This run uses the ASAP7 PDK with modified .lib files. The gates' delay, capacitance and power values were changed, so the results differ from those of the original ASAP7. The other PDK files (.lef, .gds, wire RC) are unchanged.

==> src/rtl/slv_guard_rst_ctrl.sv <==
// Recovery sequencer: isolates, drains, resets and clears a subordinate after a guard timeout.
// Optional cause capture is enabled by defining SLV_GUARD_RST_CAUSE_EN.
module slv_guard_rst_ctrl #(
    parameter int CntWidth   = 10,
    parameter int MaxRetries = 3,
    parameter int FltWidth   = $clog2(MaxRetries + 1)
) (
    input  logic                clk_i,
    input  logic                rst_ni,
    input  logic                guard_ena_i,
    input  logic                timeout_wr_i,
    input  logic                timeout_rd_i,
    input  logic                sub_idle_i,
    input  logic [CntWidth-1:0] drain_budget_i,
    input  logic [CntWidth-1:0] rst_hold_i,
    input  logic                rst_stat_i,
    input  logic                irq_clr_i,
    input  logic                unlock_i,
    output logic                isolate_o,
    output logic                rst_req_o,
    output logic                clear_o,
    output logic                irq_o,
    output logic                busy_o,
    output logic                locked_o,
    output logic [FltWidth-1:0] fault_cnt_o,
    output logic [1:0]          cause_o
);

    typedef enum logic [2:0] {
        ST_IDLE    = 3'd0,
        ST_DRAIN   = 3'd1,
        ST_RESET   = 3'd2,
        ST_RECOVER = 3'd3,
        ST_CLEAR   = 3'd4,
        ST_LOCKED  = 3'd5
    } state_e;

    localparam logic [CntWidth-1:0] CntMax  = {CntWidth{1'b1}};
    localparam logic [CntWidth-1:0] CntZero = {CntWidth{1'b0}};
    localparam logic [FltWidth-1:0] FltMax  = FltWidth'(MaxRetries);

    state_e              state_r;
    state_e              state_nxt_s;
    logic [CntWidth-1:0] cnt_r;
    logic [CntWidth-1:0] cnt_nxt_s;
    logic [FltWidth-1:0] fault_cnt_r;
    logic [FltWidth-1:0] fault_nxt_s;
    logic                fault_entry_s;
    logic                isolate_r;
    logic                rst_req_r;
    logic                clear_r;
    logic                irq_r;
    logic                busy_r;
    logic                locked_r;

    function automatic logic [CntWidth-1:0] sat_inc(input logic [CntWidth-1:0] v);
        sat_inc = (v == CntMax) ? v : v + CntWidth'(1);
    endfunction

    // Next-state, cycle counter and fault counter logic.
    always_comb begin
        state_nxt_s   = state_r;
        cnt_nxt_s     = cnt_r;
        fault_nxt_s   = fault_cnt_r;
        fault_entry_s = 1'b0;
        case (state_r)
            ST_IDLE: begin
                if (guard_ena_i && (timeout_wr_i || timeout_rd_i)) begin
                    state_nxt_s   = ST_DRAIN;
                    cnt_nxt_s     = CntZero;
                    fault_entry_s = 1'b1;
                    fault_nxt_s   = (fault_cnt_r == FltMax) ? fault_cnt_r
                                                            : fault_cnt_r + FltWidth'(1);
                end else begin
                    cnt_nxt_s = CntZero;
                end
            end
            ST_DRAIN: begin
                if (sub_idle_i || (cnt_r == drain_budget_i)) begin
                    state_nxt_s = ST_RESET;
                    cnt_nxt_s   = CntZero;
                end else begin
                    cnt_nxt_s = sat_inc(cnt_r);
                end
            end
            ST_RESET: begin
                // The hold time must elapse before the reset status is trusted.
                if ((cnt_r >= rst_hold_i) && rst_stat_i) begin
                    state_nxt_s = ST_RECOVER;
                    cnt_nxt_s   = CntZero;
                end else begin
                    cnt_nxt_s = sat_inc(cnt_r);
                end
            end
            ST_RECOVER: begin
                if (!rst_stat_i) begin
                    state_nxt_s = ST_CLEAR;
                end else begin
                    state_nxt_s = ST_RECOVER;
                end
            end
            ST_CLEAR: begin
                if (fault_cnt_r == FltMax) begin
                    state_nxt_s = ST_LOCKED;
                end else begin
                    state_nxt_s = ST_IDLE;
                end
            end
            ST_LOCKED: begin
                if (unlock_i) begin
                    state_nxt_s = ST_IDLE;
                    fault_nxt_s = {FltWidth{1'b0}};
                end else begin
                    state_nxt_s = ST_LOCKED;
                end
            end
            default: begin
                state_nxt_s = ST_IDLE;
                cnt_nxt_s   = CntZero;
            end
        endcase
    end

    // State, counters and outputs registered together from the next state.
    always_ff @(posedge clk_i or negedge rst_ni) begin
        if (!rst_ni) begin
            state_r     <= ST_IDLE;
            cnt_r       <= CntZero;
            fault_cnt_r <= {FltWidth{1'b0}};
            isolate_r   <= 1'b0;
            rst_req_r   <= 1'b0;
            clear_r     <= 1'b0;
            irq_r       <= 1'b0;
            busy_r      <= 1'b0;
            locked_r    <= 1'b0;
        end else begin
            state_r     <= state_nxt_s;
            cnt_r       <= cnt_nxt_s;
            fault_cnt_r <= fault_nxt_s;
            isolate_r   <= (state_nxt_s != ST_IDLE);
            rst_req_r   <= (state_nxt_s == ST_RESET);
            clear_r     <= (state_nxt_s == ST_CLEAR);
            busy_r      <= (state_nxt_s != ST_IDLE);
            locked_r    <= (state_nxt_s == ST_LOCKED);
            // A new fault wins over a simultaneous clear.
            if (fault_entry_s) begin
                irq_r <= 1'b1;
            end else if (irq_clr_i) begin
                irq_r <= 1'b0;
            end else begin
                irq_r <= irq_r;
            end
        end
    end

    assign isolate_o   = isolate_r;
    assign rst_req_o   = rst_req_r;
    assign clear_o     = clear_r;
    assign irq_o       = irq_r;
    assign busy_o      = busy_r;
    assign locked_o    = locked_r;
    assign fault_cnt_o = fault_cnt_r;

`ifdef SLV_GUARD_RST_CAUSE_EN
    logic [1:0] cause_r;

    // Cause of the most recent fault, held until the next fault or an unlock.
    always_ff @(posedge clk_i or negedge rst_ni) begin
        if (!rst_ni) begin
            cause_r <= 2'b00;
        end else if (fault_entry_s) begin
            cause_r <= {timeout_rd_i, timeout_wr_i};
        end else if ((state_r == ST_LOCKED) && unlock_i) begin
            cause_r <= 2'b00;
        end else begin
            cause_r <= cause_r;
        end
    end

    assign cause_o = cause_r;
`else
    assign cause_o = 2'b00;
`endif

endmodule

==> config.mk <==
export PLATFORM = asap7
export DESIGN_NAME = slv_guard_rst_ctrl
export DESIGN_NICKNAME = d
export VERILOG_FILES = /design/src/rtl/slv_guard_rst_ctrl.sv
export SDC_FILE = /design/constraint.sdc
export NUM_CORES = 1
export LEC_CHECK = 0
export ABC_AREA = 1
export BUFFER_PORTS_ARGS = -buffer_cell BUFx2_ASAP7_75t_R
export CORE_ASPECT_RATIO = 0.5
export CORE_MARGIN = 2.5
export CORE_UTILIZATION = 50
export CORNER = WC
export DETAILED_ROUTE_END_ITERATION = 16
export PLACE_DENSITY = 0.74
export RECOVER_POWER = 50
export SYNTH_ARGS = -nofsm -noshare
export SYNTH_HDL_FRONTEND = slang
export SYNTH_SLANG_ARGS = --single-unit
export WC_NLDM_LIB_FILES = /design/modified/asap7sc7p5t_AO_RVT_SS_nldm_211120.lib /design/modified/asap7sc7p5t_INVBUF_RVT_SS_nldm_220122.lib /design/modified/asap7sc7p5t_OA_RVT_SS_nldm_211120.lib /design/modified/asap7sc7p5t_SIMPLE_RVT_SS_nldm_211120.lib /design/modified/asap7sc7p5t_SEQ_RVT_SS_nldm_220123.lib
==> constraint.sdc <==
# times in ps, capacitances in fF
create_clock -name clk_i -period 730 [get_ports clk_i]
set_input_delay 73 -clock clk_i [delete_from_list [all_inputs] [get_ports clk_i]]
set_output_delay 73 -clock clk_i [all_outputs]
set_load 3 [all_outputs]
==> asap7_excerpts/config.mk <==
# Excerpt of asap7/config.mk
# A value set with ?= is a default, which the design's own settings replace.
export DONT_USE_CELLS          = *x1p*_ASAP7* *xp*_ASAP7*
export DONT_USE_CELLS          += SDF* ICG*
export PLACE_DENSITY ?= 0.60
export MIN_ROUTING_LAYER       ?= M2
export MIN_CLK_ROUTING_LAYER   ?= M4
export MAX_ROUTING_LAYER       ?= M7
==> asap7_excerpts/tech.lef <==
# Excerpt of asap7/lef/asap7_tech_1x_201209.lef
LAYER M2
  TYPE ROUTING ;
  DIRECTION HORIZONTAL ;
  WIDTH 0.018 ;
  PITCH 0.045 0.036 ;
END M2
LAYER M3
  TYPE ROUTING ;
  DIRECTION VERTICAL ;
  PITCH 0.036 ;
  WIDTH 0.018 ;
END M3
LAYER M4
  TYPE ROUTING ;
  DIRECTION HORIZONTAL ;
  PITCH 0.048 ;
  WIDTH 0.024 ;
END M4
LAYER M5
  TYPE ROUTING ;
  DIRECTION VERTICAL ;
  PITCH 0.048 ;
  WIDTH 0.024 ;
END M5
LAYER M6
  TYPE ROUTING ;
  DIRECTION HORIZONTAL ;
  PITCH 0.064 ;
  WIDTH 0.032 ;
END M6
LAYER M7
  TYPE ROUTING ;
  DIRECTION VERTICAL ;
  PITCH 0.064 ;
  WIDTH 0.032 ;
  TYPE ROUTING ;
  DIRECTION VERTICAL ;
END M7
# Excerpt of asap7/lef/asap7sc7p5t_28_R_1x_220121a.lef
SITE asap7sc7p5t
  CLASS CORE ;
  SIZE 0.054 BY 0.270 ;
END asap7sc7p5t
==> asap7_excerpts/setRC.tcl <==
# Excerpt of asap7/setRC.tcl
# kohm/um and fF/um, for estimates until the routed wires are extracted.
set_layer_rc -layer M2 -resistance 4.62311E-02 -capacitance 1.84542E-01
set_layer_rc -layer M3 -resistance 3.63251E-02 -capacitance 1.53955E-01
set_layer_rc -layer M4 -resistance 2.03083E-02 -capacitance 1.89434E-01
set_layer_rc -layer M5 -resistance 1.93005E-02 -capacitance 1.71593E-01
set_layer_rc -layer M6 -resistance 1.18619E-02 -capacitance 1.76146E-01
set_layer_rc -layer M7 -resistance 1.25311E-02 -capacitance 1.47030E-01
set_wire_rc -signal -resistance 3.23151E-02 -capacitance 1.73323E-01
set_wire_rc -clock -resistance 5.13971E-02 -capacitance 1.44549E-01
==> asap7_excerpts/modified/cells.lib <==
/* modified .lib: these are not the original PDK's values */
/* Excerpt of the modified library that the flow read. It holds, for a selection of cell families,
   the type with the most instances after synthesis of run 1. Some cells of the worst setup path
   after synthesis of run 1 are included. Some of that path's arcs have their delay table, with only
   the index points near the path's slews and loads. Of an arc's conditions, only those that set its
   delay on the path are kept. Further tables are examples, with their first few index points only.
   All files have the units and conditions of the first. Everything else is left out. */
/* /design/modified/asap7sc7p5t_AO_RVT_SS_nldm_211120.lib (modified) */
library (asap7sc7p5t_AO_RVT_SS_nldm_211120) {
  delay_model : table_lookup;
  capacitive_load_unit (1,ff);
  leakage_power_unit : "1pW";
  time_unit : "1ps";
  voltage_unit : "1V";
  nom_voltage : 0.63;
  lu_table_template (delay_template_7x7_x1) {
    variable_1 : input_net_transition;
    variable_2 : total_output_net_capacitance;
  }
  cell (AOI22x1_ASAP7_75t_R) {
    area : 0.1458;
    leakage_power () {
      value : 3446.34;
    }
    pin (Y) {
      direction : output;
      function : "(!A1 * !B1) + (!A1 * !B2) + (!A2 * !B1) + (!A2 * !B2)";
      timing () {
        related_pin : "A1";
        timing_sense : negative_unate;
        timing_type : combinational;
        cell_rise (delay_template_7x7_x1) {
          index_1 ("5, 10, 20");
          index_2 ("0.72, 1.44, 2.88");
          values ( \
            "17.9652, 22.7944, 32.356", \
            "19.5577, 24.2908, 33.9384", \
            "22.6921, 27.3586, 37.0644" \
          );
        }
      }
    }
    pin (A1) {
      direction : input;
      capacitance : 1.0963;
      rise_capacitance : 1.0963;
      fall_capacitance : 1.08177;
    }
    pin (A2) {
      direction : input;
      capacitance : 1.24552;
      rise_capacitance : 1.24552;
      fall_capacitance : 1.24502;
    }
    pin (B1) {
      direction : input;
      capacitance : 1.00025;
      rise_capacitance : 1.00025;
      fall_capacitance : 0.997058;
    }
    pin (B2) {
      direction : input;
      capacitance : 1.15257;
      rise_capacitance : 1.1419;
      fall_capacitance : 1.15257;
    }
  }
}
/* /design/modified/asap7sc7p5t_INVBUF_RVT_SS_nldm_220122.lib (modified) */
library (asap7sc7p5t_INVBUF_RVT_SS_nldm_211120) {
  lu_table_template (delay_template_7x7_x1) {
    variable_1 : input_net_transition;
    variable_2 : total_output_net_capacitance;
  }
  cell (BUFx6f_ASAP7_75t_R) {
    area : 0.1458;
    leakage_power () {
      value : 7694.49;
    }
    pin (Y) {
      direction : output;
      function : "A";
      timing () {
        related_pin : "A";
        timing_sense : positive_unate;
        timing_type : combinational;
        cell_rise (delay_template_7x7_x1) {
          index_1 ("5, 10, 20");
          index_2 ("2.88, 5.76");
          values ( \
            "18.4802, 21.8892", \
            "20.1919, 23.6589", \
            "23.4813, 26.8619" \
          );
        }
      }
    }
    pin (A) {
      direction : input;
      capacitance : 1.30951;
      rise_capacitance : 1.30951;
      fall_capacitance : 1.30808;
    }
  }
  cell (INVx1_ASAP7_75t_R) {
    area : 0.04374;
    leakage_power () {
      value : 537.44;
    }
    pin (Y) {
      direction : output;
      function : "!A";
      timing () {
        related_pin : "A";
        timing_sense : negative_unate;
        timing_type : combinational;
        cell_rise (delay_template_7x7_x1) {
          index_1 ("5, 10");
          index_2 ("0.72, 1.44");
          values ( \
            "15.1028, 22.2274", \
            "17.7924, 24.9662" \
          );
        }
      }
    }
    pin (A) {
      direction : input;
      capacitance : 0.682944;
      rise_capacitance : 0.682944;
      fall_capacitance : 0.682172;
    }
  }
}
/* /design/modified/asap7sc7p5t_OA_RVT_SS_nldm_211120.lib (modified) */
library (asap7sc7p5t_OA_RVT_SS_nldm_211120) {
  lu_table_template (delay_template_7x7_x1) {
    variable_1 : input_net_transition;
    variable_2 : total_output_net_capacitance;
  }
  power_lut_template (power_template_7x7_x1) {
    variable_1 : input_transition_time;
    variable_2 : total_output_net_capacitance;
  }
  cell (OAI21x1_ASAP7_75t_R) {
    area : 0.11664;
    leakage_power () {
      value : 1851.93;
    }
    pin (Y) {
      direction : output;
      function : "(!A1 * !A2) + (!B)";
      timing () {
        related_pin : "A1";
        timing_sense : negative_unate;
        timing_type : combinational;
        cell_rise (delay_template_7x7_x1) {
          index_1 ("10, 20, 40");
          index_2 ("0.72, 1.44, 2.88");
          values ( \
            "14.2097, 18.2121, 26.1886", \
            "16.8116, 20.8241, 28.8152", \
            "21.4069, 26.1694, 34.0744" \
          );
        }
      }
      internal_power () {
        related_pin : "B";
        when : "(!A1 * A2)";
        rise_power (power_template_7x7_x1) {
          index_1 ("5, 10");
          index_2 ("0.72, 1.44, 2.88");
          values ( \
            "0.236885, 0.239849, 0.242449", \
            "0.232674, 0.235632, 0.239825" \
          );
        }
      }
    }
    pin (A1) {
      direction : input;
      capacitance : 1.21332;
      rise_capacitance : 1.21332;
      fall_capacitance : 1.20181;
    }
    pin (A2) {
      direction : input;
      capacitance : 1.03175;
      rise_capacitance : 1.03175;
      fall_capacitance : 1.02955;
    }
    pin (B) {
      direction : input;
      capacitance : 1.37772;
      rise_capacitance : 1.37664;
      fall_capacitance : 1.37772;
    }
  }
}
/* /design/modified/asap7sc7p5t_SIMPLE_RVT_SS_nldm_211120.lib (modified) */
library (asap7sc7p5t_SIMPLE_RVT_SS_nldm_211120) {
  lu_table_template (delay_template_7x7_x1) {
    variable_1 : input_net_transition;
    variable_2 : total_output_net_capacitance;
  }
  power_lut_template (power_template_7x7_x1) {
    variable_1 : input_transition_time;
    variable_2 : total_output_net_capacitance;
  }
  cell (AND2x2_ASAP7_75t_R) {
    area : 0.08748;
    leakage_power () {
      value : 2687.57;
    }
    pin (Y) {
      direction : output;
      function : "(A * B)";
      timing () {
        related_pin : "A";
        timing_sense : positive_unate;
        timing_type : combinational;
        cell_rise (delay_template_7x7_x1) {
          index_1 ("5, 10, 20");
          index_2 ("1.44, 2.88");
          values ( \
            "29.7482, 35.713", \
            "31.2473, 37.2092", \
            "34.0012, 39.9445" \
          );
        }
      }
    }
    pin (A) {
      direction : input;
      capacitance : 0.52357;
      rise_capacitance : 0.52357;
      fall_capacitance : 0.51147;
    }
    pin (B) {
      direction : input;
      capacitance : 0.573754;
      rise_capacitance : 0.573169;
      fall_capacitance : 0.573754;
    }
  }
  cell (NAND2x1_ASAP7_75t_R) {
    area : 0.08748;
    leakage_power () {
      value : 1244.28;
    }
    pin (Y) {
      direction : output;
      function : "(!A) + (!B)";
      timing () {
        related_pin : "A";
        timing_sense : negative_unate;
        timing_type : combinational;
        cell_rise (delay_template_7x7_x1) {
          index_1 ("5, 10, 20");
          index_2 ("0.72, 1.44, 2.88");
          values ( \
            "23.0972, 30.421, 44.76", \
            "25.6342, 33.0209, 47.4194", \
            "31.093, 38.4348, 52.8338" \
          );
        }
      }
    }
    pin (A) {
      direction : input;
      capacitance : 1.08213;
      rise_capacitance : 1.08213;
      fall_capacitance : 1.04413;
    }
    pin (B) {
      direction : input;
      capacitance : 1.0816;
      rise_capacitance : 1.08149;
      fall_capacitance : 1.0816;
    }
  }
  cell (NOR2x1_ASAP7_75t_R) {
    area : 0.08748;
    leakage_power () {
      value : 1122.6;
    }
    pin (Y) {
      direction : output;
      function : "(!A * !B)";
      internal_power () {
        related_pin : "B";
        rise_power (power_template_7x7_x1) {
          index_1 ("5, 10");
          index_2 ("0.72, 1.44, 2.88");
          values ( \
            "0.128925, 0.130802, 0.131832", \
            "0.125469, 0.127719, 0.129602" \
          );
        }
      }
    }
    pin (A) {
      direction : input;
      capacitance : 0.82738;
      rise_capacitance : 0.803521;
      fall_capacitance : 0.82738;
    }
    pin (B) {
      direction : input;
      capacitance : 0.840976;
      rise_capacitance : 0.840976;
      fall_capacitance : 0.839459;
    }
  }
  cell (NOR2x2_ASAP7_75t_R) {
    area : 0.1458;
    pin (Y) {
      direction : output;
      function : "(!A * !B)";
      timing () {
        related_pin : "B";
        timing_sense : negative_unate;
        timing_type : combinational;
        cell_rise (delay_template_7x7_x1) {
          index_1 ("40, 80");
          index_2 ("2.88, 5.76");
          values ( \
            "26.806, 36.7735", \
            "33.8411, 47.2298" \
          );
        }
      }
    }
    pin (A) {
      direction : input;
      capacitance : 1.59291;
      rise_capacitance : 1.54752;
      fall_capacitance : 1.59291;
    }
    pin (B) {
      direction : input;
      capacitance : 1.69595;
      rise_capacitance : 1.69595;
      fall_capacitance : 1.69374;
    }
  }
  cell (OR2x2_ASAP7_75t_R) {
    area : 0.08748;
    leakage_power () {
      value : 2943.53;
    }
    pin (Y) {
      direction : output;
      function : "(A) + (B)";
    }
    pin (A) {
      direction : input;
      capacitance : 0.463573;
      rise_capacitance : 0.45535;
      fall_capacitance : 0.463573;
    }
    pin (B) {
      direction : input;
      capacitance : 0.477085;
      rise_capacitance : 0.477085;
      fall_capacitance : 0.476099;
    }
  }
  cell (OR4x2_ASAP7_75t_R) {
    area : 0.11664;
    pin (Y) {
      direction : output;
      function : "(A) + (B) + (C) + (D)";
      timing () {
        related_pin : "A";
        timing_sense : positive_unate;
        timing_type : combinational;
        cell_fall (delay_template_7x7_x1) {
          index_1 ("10, 20");
          index_2 ("2.88, 5.76, 11.52");
          values ( \
            "62.5781, 72.5107, 88.4137", \
            "64.0603, 74.0002, 89.8893" \
          );
        }
      }
    }
    pin (A) {
      direction : input;
      capacitance : 0.541357;
      rise_capacitance : 0.541357;
      fall_capacitance : 0.538548;
    }
    pin (B) {
      direction : input;
      capacitance : 0.497613;
      rise_capacitance : 0.491964;
      fall_capacitance : 0.497613;
    }
    pin (C) {
      direction : input;
      capacitance : 0.495288;
      rise_capacitance : 0.488627;
      fall_capacitance : 0.495288;
    }
    pin (D) {
      direction : input;
      capacitance : 0.512819;
      rise_capacitance : 0.503661;
      fall_capacitance : 0.512819;
    }
  }
  cell (TIEHIx1_ASAP7_75t_R) {
    area : 0.04374;
    leakage_power () {
      value : 1.18495;
    }
    pin (H) {
      direction : output;
      function : "1";
    }
  }
  cell (XOR2x2_ASAP7_75t_R) {
    area : 0.16038;
    leakage_power () {
      value : 3258.61;
    }
    pin (Y) {
      direction : output;
      function : "(A * !B) + (!A * B)";
      timing () {
        related_pin : "A";
        timing_sense : positive_unate;
        timing_type : combinational;
        when : "!B";
        cell_fall (delay_template_7x7_x1) {
          index_1 ("20, 40");
          index_2 ("1.44, 2.88");
          values ( \
            "40.4392, 45.5636", \
            "46.3786, 51.4444" \
          );
        }
      }
    }
    pin (A) {
      direction : input;
      capacitance : 0.779475;
      rise_capacitance : 0.720826;
      fall_capacitance : 0.779475;
    }
    pin (B) {
      direction : input;
      capacitance : 0.829064;
      rise_capacitance : 0.829064;
      fall_capacitance : 0.8217;
    }
  }
}
/* /design/modified/asap7sc7p5t_SEQ_RVT_SS_nldm_220123.lib (modified) */
library (asap7sc7p5t_SEQ_RVT_SS_nldm_220123) {
  lu_table_template (delay_template_7x7) {
    variable_1 : input_net_transition;
    variable_2 : total_output_net_capacitance;
  }
  power_lut_template (passive_power_template_7x1) {
    variable_1 : input_transition_time;
  }
  cell (DFFASRHQNx1_ASAP7_75t_R) {
    area : 0.37908;
    leakage_power () {
      value : 4204.61;
    }
    pin (QN) {
      direction : output;
      function : "IQN";
      timing () {
        related_pin : "CLK";
        timing_sense : non_unate;
        timing_type : rising_edge;
        cell_fall (delay_template_7x7) {
          index_1 ("5, 10");
          index_2 ("1.44, 2.88, 5.76");
          values ( \
            "101.359, 117.4, 140.622", \
            "103.453, 119.497, 142.703" \
          );
        }
      }
    }
    pin (CLK) {
      direction : input;
      capacitance : 0.407943;
      rise_capacitance : 0.407943;
      fall_capacitance : 0.407392;
      internal_power () {
        when : "(!D * !RESETN * !SETN * !QN)";
        rise_power (passive_power_template_7x1) {
          index_1 ("5, 10, 20");
          values ( \
            "0.14222, 0.141166, 0.139498" \
          );
        }
      }
    }
    pin (D) {
      direction : input;
      capacitance : 0.496142;
      rise_capacitance : 0.496142;
      fall_capacitance : 0.490391;
    }
    pin (RESETN) {
      direction : input;
      capacitance : 0.661783;
      rise_capacitance : 0.661783;
      fall_capacitance : 0.659002;
    }
    pin (SETN) {
      direction : input;
      capacitance : 0.964825;
      rise_capacitance : 0.964825;
      fall_capacitance : 0.964346;
    }
    ff (IQN,IQNN) {
      clear : "!SETN";
      clocked_on : "CLK";
      next_state : "!D";
      preset : "!RESETN";
    }
  }
}
The following results are with the modified .lib, not the original.
Yosys cells after proc, flatten, opt, wreduce, memory -nomap -nowiden
Index checks and enable logic that the tools add are counted.
- equality and inequality tests: 14
- multiplexer cells: 19
- $lt $le $gt $ge: 1
- reduce and logical (&&, ||, !) cells: 10
- add/sub/neg operators: 2
- operators with widths (cell ; count):
    2-to-1 mux 10 bit ; 3
    case mux 10 bit (3 select lines) ; 1
    2-to-1 mux 3 bit ; 6
    case mux 3 bit (6 select lines) ; 1
    equality test 3 bit, second input constant ; 4
    adder 10 x 1 -> 10 bit, second input constant ; 1
    equality test 10 bit ; 1
    equality test 10 bit, second input constant ; 1
    greater-or-equal comparator 10 bit ; 1
    equality test 3 x 2 -> 1 bit, second input constant ; 3
    2-to-1 mux 2 bit ; 3
    inequality test 2 bit, second input constant ; 3
    2-to-1 mux 1 bit ; 4
    case mux 2 bit (2 select lines) ; 1
    AND reduction 4 bit ; 1
    nonzero test 2 bit ; 2
    equality test 3 x 1 -> 1 bit, second input constant ; 1
    zero test 3 bit ; 1
    nonzero test 3 bit ; 1
    OR reduction 3 bit ; 1
    adder 2 x 1 -> 2 bit, second input constant ; 1
    equality test 2 bit, second input constant ; 1
    logical AND 1 bit ; 2
    logical OR 1 bit ; 2
- register bits after elaboration: 20
- output and inout port bits: 10
- bits of input ports: 29

Logic depth before layout (Yosys ltp)
Gate-level depths: netlist of run 1.
- depth after elaboration: 5
- gate-level depth with buffers: 10
- mapped depth without buffers: 9

Worst setup path before layout of run 1
No wires, ideal clock.
- path kind: reg2reg
- start: reg cnt_r[1]
- end: reg cnt_r[1]
- setup slack: 291.9 ps
- buffers on the path: 0
- cell stages (with the launch flop): 8
- arrival: 398.0 ps
- required time: 689.9 ps
- cell sequence: DFFASRHQNx1 -> OR2x2 -> OR2x2 -> OR4x2 -> NOR2x2 -> NOR2x2 -> XOR2x2 -> OAI21x1
- cells in the longest elaborated chain, start to end: 4
- RTL lines (item ; RTL line ; source):
    start: declaration ; 44 ; logic [CntWidth-1:0] cnt_r;
    start signal: assignment ; 128 ; cnt_r <= CntZero;
    start signal: assignment ; 138 ; cnt_r <= cnt_nxt_s;
    adder 10 x 1 -> 10 bit (tied with other cells) ; 57 ; sat_inc = (v == CntMax) ? v : v + CntWidth'(1);
    2-to-1 mux 10 bit (tied with other cells) ; 57 ;
    2-to-1 mux 10 bit (on tied branches) ; 79, 88 ;
    case mux 10 bit (3 select lines) (*) ; 66 ; case (state_r)
Every way passes the cells marked *; elsewhere a longest branch is shown, timed or not.
A chain may end at the register's enable or synchronous reset.

Final worst setup path of run 1
- start: reg state_r[0]
- end: reg cnt_r[6]
- cells in the longest elaborated chain, start to end: 3
- RTL lines (item ; RTL line ; source):
    start: declaration ; 42 ; state_e state_r;
    start signal: assignment ; 137 ; state_r <= state_nxt_s;
    equality test 3 bit / equality test 3 x 2 -> 1 bit (equally long branches) ; 66 ;
    OR reduction 3 bit (no line) ; - ;
    case mux 10 bit (3 select lines) ; 66 ;
Parallel ways exist; a longest one is shown, timed or not.

Use of the excerpt's cells after synthesis of run 1
- instances and area (library cell ; count ; area of all instances (um^2)):
    NOR2x1 ; 28 ; 2.449
    INVx1 ; 27 ; 1.181
    OAI21x1 ; 24 ; 2.799
    DFFASRHQNx1 ; 20 ; 7.582
    NAND2x1 ; 16 ; 1.400
    OR2x2 ; 12 ; 1.050
    XOR2x2 ; 10 ; 1.604
    BUFx6f ; 5 ; 0.729
    AND2x2 ; 5 ; 0.437
    AOI22x1 ; 4 ; 0.583
    NOR2x2 ; 3 ; 0.437
    OR4x2 ; 1 ; 0.117
    TIEHIx1 ; 1 ; 0.044
    types not in the excerpt (18) ; 48 ; 5.365
    all cells ; 204 ; 25.777

Worst setup path after synthesis of run 1, arc by arc
No wires, ideal clock.
- path kind: reg2reg
- launch clock arrival: 0.0 ps
- arcs (library cell ; timing arc ; edge in and out ; input transition (ps) ; fanout ; output load (fF) ; arc delay (ps) ; arrival at the output (ps)):
    DFFASRHQNx1 ; CLK to QN ; rise to fall ; 0.0 ; 6 ; 5.29 ; 134.8 ; 134.8
    OR2x2 ; A to Y ; fall to fall ; 93.4 ; 3 ; 1.68 ; 47.6 ; 182.4
    OR2x2 ; A to Y ; fall to fall ; 18.6 ; 2 ; 1.22 ; 33.3 ; 215.7
    OR4x2 ; A to Y ; fall to fall ; 14.4 ; 4 ; 4.90 ; 70.2 ; 285.9
    NOR2x2 ; B to Y ; fall to rise ; 40.4 ; 3 ; 3.72 ; 29.8 ; 315.7
    NOR2x2 ; B to Y ; rise to fall ; 41.6 ; 2 ; 1.98 ; 22.8 ; 338.5
    XOR2x2 ; A to Y ; fall to fall ; 36.3 ; 1 ; 1.20 ; 44.4 ; 382.9
    OAI21x1 ; A1 to Y ; fall to rise ; 17.9 ; 1 ; 0.50 ; 15.0 ; 398.0
- arrival: 398.0 ps
- required time: 689.9 ps
- setup slack: 291.9 ps

The following results are with the modified .lib, not the original.
==> results.py, run 1 <==
metrics = {
    "route": {
        "ant_nets": 0,
        "vias": 1710,
        "wl_per_cell_um": 1.656,
        "drtIter0Drc": 40,
        "drc": 0,
        "wl_um": 482,
        "viasPerCell": 5.876,
        "firstDrtPassIters": 3,
    },
    "sta": {
        "max_slew.worst_pin.slew_ps": 212.5,
        "slew_viol_final": 0,
        "timing.slew.headroom_pct": 33.58,
        "fin_crit_ps": 503.0,
        "fmax_ghz": 1.988,
        "rsz0062_at_grt": "false",
        "period_share_pct": 68.91,
        "finalSetupViolCount": 0,
        "hold_viol_final": 0,
        "setup_tns_ps": 0,
        "skew_ps": 6.162,
    },
    "finish": {
        "final_common_cell": "BUFx2",
        "layout_common_cells": "BUFx2 (39), INVx1 (28), NOR2x1 (28)",
        "final_layout_size_suffix_gt1_share_pct": 34.12,
        "diodes": 0,
        "stdcell_area_um2": 29.54,
        "fin_nets": 285,
        "syn_to_final_growth_pct": 14.59,
    },
    "clock_tree": {
        "cts_tree": "built",
        "clock_sink_count": 20,
        "clk_pin_slew_ps": 49,
        "numCtsBuffers": 3,
        "clockBufferDepth": 2,
        "cts_resized": 0,
        "cts_max_level": 1,
        "post-cts-setup-buffers": 0,
        "clk_latency_ps": 64,
        "postCtsHoldBufs": 0,
        "cts_root_buf": "BUFx2",
    },
    "global_routing": {
        "grt_overflow_total": 0,
        "grt_pass1_wl_um": 780,
        "grt_max_degree": 21,
        "grt_pass1_vias": 1629,
        "grtUsageTotal_pct": 3.960,
    },
    "die": {
        "die_y_um": 10.08,
        "fp.dieW_um": 15.15,
        "dieArea_um2": 152.7,
        "start_util_pct": 52.52,
        "io_pins": 39,
        "rows": 18,
        "core_area_um2": 49.08,
    },
    "yosys": {
        "async_flop_share_pct": 100.0,
        "ys_ff_latch": 20,
        "postSynthCellCount": 204,
        "synth-warning-count": 1,
        "synth_area_um2": 25.78,
        "synthFlopType": "DFFASRHQNx1",
        "ys_seq_area_share_pct": 29.41,
        "yosysUniqueCellTypes": 31,
        "syn_area_per_cell_um2": 0.1264,
    },
    "outcome": {
        "status": "finished, final reports clean",
    },
    "worst_setup_path": {
        "crit_slowest_cell": "DFFASRHQNx1",
        "critPathMaxFanout": 10,
        "critPathArrivalTime_ps": 533,
        "crit_chain": "INVx1, AND3x1, AO21x1, NAND2x1, OAI21x1",
        "worstPathRequired_ps": 760,
        "path_class": "reg -> reg",
        "cpPeakStageDelay_ps": 135,
        "endpoint_kind": "flip-flop",
        "start_kind": "flip-flop",
    },
    "pwr": {
        "power_density_mw_per_mm2": 3053,
        "seq_power_share_pct": 28.4,
        "swShare_pct": 55.25,
        "p_comb_share_pct": 59.9,
        "clock_power_share_pct": 11.7,
        "p_switching_mw": 0.04984,
        "internal_power_mw": 0.04003,
        "ir_drop_mv": 1.466,
        "p_leak_nw": 329.8,
    },
    "place": {
        "place_hpwl_um": 424.2,
        "portBuffers": 36,
        "gp_congestion": 0.5275,
        "post_dp_cell_area_um2": 29.26,
    },
    "worst_hold_path": {
        "hp-class": "in -> async",
    },
    "flow_run": {
        "drv_cap": 0,
    },
}
==> logic make-up after synthesis <==
group                     Yosys count  share of synthesized area [%]
xor gates and xnor gates           18                          11.37
and+or+nand+nor                    79                          28.73
AOI/OAI and AO/OA                  43                          19.97
buffers and inverters              42                          10.18
other                               2                         0.3394
DFF                                20                          29.41
==> registers in the layout (all words and copies together), names as in the netlist <==
signal       flops
clear_o          1
locked_o         1
busy_o           1
rst_req_o        1
fault_cnt_o      2
cnt_r           10
state_r          3
irq_o            1
==> layer usage <==
metal	GRT usage, %	wire length (um)
M3	7.713	224
M7	0	0
M5	1.706	32
M6	0	0
M4	2.054	58
M2	7.907	167
==> worst paths after layout <==
check	depth (start not counted)	slack (ps)	from	end
max	5	227	state_r[0]	cnt_r[6]
min reg2reg	1	118	fault_cnt_o[1]	fault_cnt_o[1]
min	1	3	rst_ni	irq_o
max reg2reg	5	227	state_r[0]	cnt_r[6]
min in group clk_i	2	16	unlock_i	fault_cnt_o[1]
max in group asynchronous	1	689	rst_ni	rst_req_o
==> through the flow <==
step | total power, mW | hold slack [ps] | cells | setup WS (ps) | utilization [%]
2_1_floorplan | 0.07237 | 41.08 | 224 | 291.9 | -
3_3_place_gp | 0.08002 | 89.49 | 287 | 243.2 | 59.63
3_5_place_dp | 0.08095 | 89.19 | 287 | 230.5 | 59.63
4_1_cts | 0.09146 | 2.699 | 291 | 221.2 | 60.22
5_1_grt | 0.09533 | 1.615 | 291 | 201.2 | 60.19
6_report | 0.09020 | 3.293 | 291 | 227.0 | 60.19
==> synthesized netlist by cell type (3+ instances only) <==
master	instances	share of area [%]
AND2x2	5	1.7
AND3x1	3	1.0
AO21x1	3	1.0
AOI21x1	4	1.8
AOI22x1	4	2.3
BUFx2	3	0.85
BUFx6f	5	2.8
DFFASRHQNx1	20	29
INVx1	27	4.6
INVx2	4	0.90
NAND2x1	16	5.4
NOR2x1	28	9.5
NOR2x2	3	1.7
NOR3x1	3	1.9
OA21x2	3	1.2
OAI21x1	24	11
OAI22x1	3	1.7
OR2x2	12	4.1
OR3x1	6	2.0
XNOR2x2	5	3.1
XOR2x2	10	6.2
==> critical path, delay by kind of cell, from the launching register on <==
| kind | cells | cell delay, ps |
|---|---|---|
| simple gates | 2 | 131 |
| flops | 1 | 135 |
| compound gates | 2 | 134 |
| buf+inv | 1 | 66 |
==> power groups by stage <==
| stage | Combinational [mW] | Clock, mW | Sequential [mW] |
|---|---|---|---|
| global route | 0.0575 | 0.0117 | 0.0261 |
| CTS | 0.0549 | 0.0108 | 0.0258 |
| finish | 0.0541 | 0.0105 | 0.0256 |
| floorplan | 0.0470 | 0 | 0.0254 |
| global placement | 0.0540 | 0 | 0.0261 |
| detailed placement | 0.0547 | 0 | 0.0262 |
==> cell type report <==
| class | instances | area [um^2] |
|---|---|---|
| Clock buffer | 3 | 0.2187 |
| Clock inverter | 1 | 0.07290 |
| Fill cell | 292 | 19.54 |
| Inverter | 33 | 1.545 |
| Multi-Input combinational cell | 140 | 15.48 |
| Sequential cell | 20 | 7.582 |
| Tap cell | 36 | 1.050 |
| Tie cell | 22 | 0.9623 |
| Timing Repair Buffer | 36 | 2.624 |
No activity file was read; power rests on OpenSTA's default activity.
==> run 2, diff against run 1 <==
==> constraint.sdc (replaced) <==
# times in ps, capacitances in fF
create_clock -name clk_i -period 500 [get_ports clk_i]
set_input_delay 50 -clock clk_i [delete_from_list [all_inputs] [get_ports clk_i]]
set_output_delay 50 -clock clk_i [all_outputs]
set_load 3 [all_outputs]
The following results are with the modified .lib, not the original.
==> run 2 against run 1 <==
  * First-iteration DRC count is 80% lower
  * Global-route usage fell by 0.16 points
  * Wire length down 3.9%
  * Die area unchanged
  * Final cell count increased by 2.7%
  * Sequential power grew 45%
  * Sequential cell count unchanged
  * Design area grew 2.0%
  * Hold slack lost 2.6 ps
  * Setup slack worse by 200 ps
  * Register-to-register slack got worse by 200 ps
  * Sequential share of layout area fell by 0.51 points
==> results.py, run 2 (synthesized netlist as in run 1, its figures left out) <==
metrics = {
    "route": {
        "wl_um": 463,
        "m2_length_um": 173,
        "vias": 1723,
        "ant_nets": 0,
        "viasPerCell": 5.763,
        "wl_m3_um": 207,
        "firstDrtPassIters": 2,
        "maxUsedRoutingLayer": "M5",
        "drtIter0Drc": 8,
        "wl_per_cell_um": 1.548,
        "drc": 0,
        "dr_wl_m4_um": 50,
    },
    "flow_run": {
        "drv_cap": 0,
    },
    "worst_setup_path": {
        "critPathMaxFanout": 10,
        "rrSetupSlack_ps": 30,
        "path_class": "reg -> reg",
        "reg2reg_from": "cnt_r[1]",
        "endpoint_kind": "flip-flop",
        "start_kind": "flip-flop",
        "rr_worst_depth": 7,
        "worstPathRequired_ps": 558,
        "critPathArrivalTime_ps": 528,
        "r2r_end": "cnt_r[9]",
    },
    "place": {
        "dp_cells": 293,
        "gp_congestion": 0.5341,
        "place_hpwl_um": 412.7,
        "post_dp_cell_area_um2": 29.70,
        "portBuffers": 36,
    },
    "die": {
        "dieArea_um2": 152.7,
        "fp.dieW_um": 15.15,
        "rows": 18,
        "die_y_um": 10.08,
        "start_util_pct": 52.52,
        "core_area_um2": 49.08,
        "io_pins": 39,
    },
    "global_routing": {
        "grtUsageTotal_pct": 3.802,
        "grt_pass1_wl_um": 759,
        "grt_overflow_total": 0,
        "grt_pass1_vias": 1652,
        "grt_max_degree": 21,
    },
    "sta": {
        "setup_tns_ps": 0,
        "timing.slew.headroom_pct": 38.26,
        "rsz0062_at_grt": "false",
        "finalSetupViolCount": 0,
        "fmax_ghz": 2.128,
        "slew_viol_final": 0,
        "hold_viol_final": 0,
        "max_slew.worst_pin.slew_ps": 197.6,
        "skew_ps": 6.286,
        "fin_crit_ps": 470.0,
        "whs_ps": 0.7016,
        "period_share_pct": 94.00,
    },
    "finish": {
        "diodes": 0,
        "syn_to_final_growth_pct": 16.91,
        "stdcell_area_um2": 30.14,
        "top_register": "cnt_r",
        "fin_nets": 293,
        "final_layout_size_suffix_gt1_share_pct": 36.50,
        "layout_common_cells": "BUFx2 (47), NOR2x1 (28), INVx1 (27)",
        "instances_no_fill": 299,
        "num-fill-cells": 276,
        "largest_register_ffs": 10,
        "final_common_cell": "BUFx2",
    },
    "clock_tree": {
        "post-cts-setup-buffers": 0,
        "cts_tree": "built",
        "numCtsBuffers": 3,
        "cts_root_buf": "BUFx2",
        "clock_sink_count": 20,
        "clk_latency_ps": 64,
        "cts_max_level": 1,
        "clockBufferDepth": 2,
        "clk_pin_slew_ps": 50,
    },
    "pwr": {
        "p_leak_nw": 345.8,
        "ir_drop_mv": 2.142,
        "design_power_total_mw": 0.1319,
        "power_density_mw_per_mm2": 4378,
    },
    "worst_hold_path": {
        "hp-class": "in -> async",
    },
    "outcome": {
        "status": "finished, final reports clean",
    },
}
run 2: cell types whose count changed in the layout (fill, tap and decap cells not counted):
cell,delta
BUFx2,+8
INVx1,-1
INVx2,+1
run 2: how the worst max path moves through the flow:
stage	from	endpoint	depth (start not counted)
finish	cnt_r[1]	cnt_r[9]	7
global route	cnt_r[3]	cnt_r[9]	8
detailed placement	cnt_r[1]	cnt_r[6]	7
CTS	cnt_r[1]	cnt_r[9]	7
global placement	cnt_r[1]	cnt_r[7]	7
floorplan	cnt_r[1]	cnt_r[1]	7
run 2: timing repair:
item / in CTS / in global routing
endpoints found under the hold margin: 22 / 0
gates resized for setup: 0 / 0
setup endpoints to repair: 0 / 0
hold buffers: 2 / 0
run 2: worst max-delay path, stage by stage (launching register included):
cell and delay [ps]:
DFFASRHQNx1 157, NAND2x1 73, OAI21x1 23, OR3x1 44, OAI21x1 19, OAI21x1 20, AOI21x1 96, OAI21x1 29
run 2: final cells by class:
type / count / area [um^2] / area share (%)
tie: 22 / 0.9623 / 3.193
timing repair buffer: 44 / 3.208 / 10.64
multi-input combinational: 140 / 15.48 / 51.38
tap: 36 / 1.050 / 3.483
clock inverter: 1 / 0.07290 / 0.2419
clock buffer: 3 / 0.2187 / 0.7257
inverter: 33 / 1.560 / 5.177
sequential: 20 / 7.582 / 25.16
run 2: power by group:
group          switching [mW]  internal, mW  leakage, nW  total [mW]
registers             0.00984        0.0272         43.2      0.0371
logic                  0.0509        0.0283          298      0.0795
clock network          0.0118       0.00349         4.65      0.0153
total                  0.0726        0.0590          346       0.132
run 2: metal layers:
metal  GRT usage [%]  vias up
M1                 -      725
M2             7.999      900
M3             7.126       78
M4             1.900       20
M5             1.598        0
M6                 0        0
M7                 0        -
run 2: metrics by stage:
step           utilization (%)  setup WS, ps
5_1_grt                  61.41         7.350
6_report                 61.41         30.02
3_3_place_gp             60.52         37.63
2_1_floorplan                -         61.94
4_1_cts                  61.41         26.25
3_5_place_dp             60.52         32.53
==> run 3, diff against run 2 <==
--- a/config.mk
+++ b/config.mk
@@ -8,7 +8,6 @@
 export ABC_AREA = 1
 export BUFFER_PORTS_ARGS = -buffer_cell BUFx2_ASAP7_75t_R
 export CORE_ASPECT_RATIO = 0.5
-export CORE_MARGIN = 2.5
 export CORE_UTILIZATION = 50
 export CORNER = WC
 export DETAILED_ROUTE_END_ITERATION = 16
The following results are with the modified .lib, not the original.
==> run 3 against run 2 <==
  * The run now ends with negative hold slack unresolved
  * Setup slack got worse by 2.6 ps
  * Combinational power barely moved
  * Sequential cell count did not move
  * Fmax fell by 0.55%
  * Hold slack got worse by 2.5 ps
==> results.py, run 3 (synthesized netlist as in run 1, its figures left out) <==
metrics = {
    "sta": {
        "worst_slack_ps": 27.42,
        "hold_viol_final": 3,
        "rsz0062_at_grt": "false",
        "fin_crit_ps": 472.6,
        "period_share_pct": 94.52,
        "setup_tns_ps": 0,
        "timing.slew.headroom_pct": 37.17,
        "slew_viol_final": 0,
        "max_slew.worst_pin.slew_ps": 201.1,
        "skew_ps": 6.161,
        "fmax_ghz": 2.116,
        "finalSetupViolCount": 0,
        "whs_ps": -1.824,
    },
    "finish": {
        "final_common_cell": "BUFx2",
        "largest_register_ffs": 10,
        "final_layout_size_suffix_gt1_share_pct": 36.50,
        "diodes": 0,
        "layout_common_cells": "BUFx2 (47), NOR2x1 (28), INVx1 (27)",
        "top_register": "cnt_r",
        "fin_util_pct": 61.41,
        "fin_nets": 293,
        "syn_to_final_growth_pct": 16.91,
    },
    "die": {
        "rows": 18,
        "die_y_um": 7.077,
        "start_util_pct": 52.52,
        "io_pins": 39,
        "dieArea_um2": 86.01,
        "fp.dieW_um": 12.15,
        "core_area_um2": 49.08,
    },
    "route": {
        "wl_per_cell_um": 1.445,
        "wl_um": 432,
        "firstDrtPassIters": 3,
        "drtIter0Drc": 36,
        "drc": 0,
        "ant_nets": 0,
        "viasPerCell": 5.753,
        "vias": 1720,
    },
    "worst_setup_path": {
        "crit_chain": "NAND2x1, OAI21x1, OR3x1, OAI21x1, OAI21x1, AOI21x1, OAI21x1",
        "path_class": "reg -> reg",
        "critPathTopFamily": "compound AO/OA/AOI/OAI gates",
        "worstPathRequired_ps": 560,
        "cp_common_cell": "OAI21x1",
        "crit_slowest_cell": "DFFASRHQNx1",
        "critPathMaxFanout": 10,
        "endpoint_kind": "flip-flop",
        "critPathArrivalTime_ps": 532,
        "cp.depth": 7,
        "rr_worst_depth": 7,
        "start_kind": "flip-flop",
        "cpPeakStageDelay_ps": 158,
        "path_buf_inv": 0,
    },
    "clock_tree": {
        "clockBufferDepth": 2,
        "cts_tree": "built",
        "cts_resized": 0,
        "post-cts-setup-buffers": 0,
        "cts_max_level": 1,
        "clock_sink_count": 20,
        "clk_latency_ps": 64,
        "clk_pin_slew_ps": 50,
        "cts_root_buf": "BUFx2",
        "numCtsBuffers": 3,
    },
    "pwr": {
        "power_density_mw_per_mm2": 4408,
        "p_leak_nw": 345.8,
        "ir_drop_mv": 1.873,
    },
    "outcome": {
        "violations": "negative hold slack",
        "status": "finished, violations left",
    },
    "global_routing": {
        "grt_max_degree": 21,
        "grt_pass1_wl_um": 754,
        "grt_pass1_vias": 1792,
        "grtUsageTotal_pct": 6.769,
        "grt_overflow_total": 0,
    },
    "worst_hold_path": {
        "hp-class": "in -> async",
    },
    "place": {
        "portBuffers": 36,
        "gp_congestion": 0.5194,
        "place_hpwl_um": 367.4,
        "post-place-ws_ps": 25.72,
    },
    "flow_run": {
        "drv_cap": 0,
    },
}
run 3: cell counts in the layout (fill, tap and decap cells not counted):
Identical to the previous run, type by type.
run 3: final cells by class:
type                    count  area (um^2)
fillers                   278        18.94
multi-input cells         140        15.48
flip-flops and latches     20        7.582
repair buffers             44        3.208
inverters                  33        1.560
well taps                  36        1.050
tie cells                  22       0.9623
clock buffers               3       0.2187
clock inverters             1      0.07290
run 3: timing repair:
action	4_1_cts	5_1_grt
setup endpoints to repair	0	0
endpoints found under the hold margin	22	0
hold buffers	2	0
run 3: worst paths after layout:
kind | startpoint | end | slack, ps
max | cnt_r[1] | cnt_r[8] | 27
min | rst_ni | cnt_r[1] | -2
max reg2reg | cnt_r[1] | cnt_r[8] | 27
min reg2reg | fault_cnt_o[0] | locked_o | 119
max in group asynchronous | rst_ni | locked_o | 459
min in group clk_i | rst_stat_i | state_r[0] | 8
run 3: power by group:
part | total, mW | internal, mW | switching (mW)
Sequential | 0.0374 | 0.0272 | 0.0101
Clock | 0.0157 | 0.00349 | 0.0122
Combinational | 0.0798 | 0.0284 | 0.0512
run 3: per-stage QoR:
stage | power (mW) | instances | hold slack, ps | instance area (um^2)
2_1_floorplan | 0.1055 | 224 | 18.08 | 26.65
3_3_place_gp | 0.1169 | 293 | 66.04 | 29.70
3_5_place_dp | 0.1178 | 293 | 66.89 | 29.70
4_1_cts | 0.1337 | 299 | 0.8259 | 30.14
5_1_grt | 0.1399 | 299 | 0.8818 | 30.14
6_report | 0.1328 | 299 | -1.824 | 30.14
run 3: worst register-to-register path, stage by stage (launching register included):
cell and delay [ps]:
DFFASRHQNx1 158, NAND2x1 75, OAI21x1 23, OR3x1 44, OAI21x1 20, OAI21x1 21
AOI21x1 98, OAI21x1 30
run 3: layer usage:
| metal | vias to the layer above | GRT usage (%) | wire, um |
|---|---|---|---|
| M1 | 726 | - | - |
| M2 | 884 | 14.77 | 169 |
| M3 | 88 | 13.77 | 206 |
| M4 | 22 | 2.258 | 37 |
| M5 | 0 | 2.315 | 19 |
| M6 | 0 | 0 | 0 |
| M7 | - | 0 | 0 |
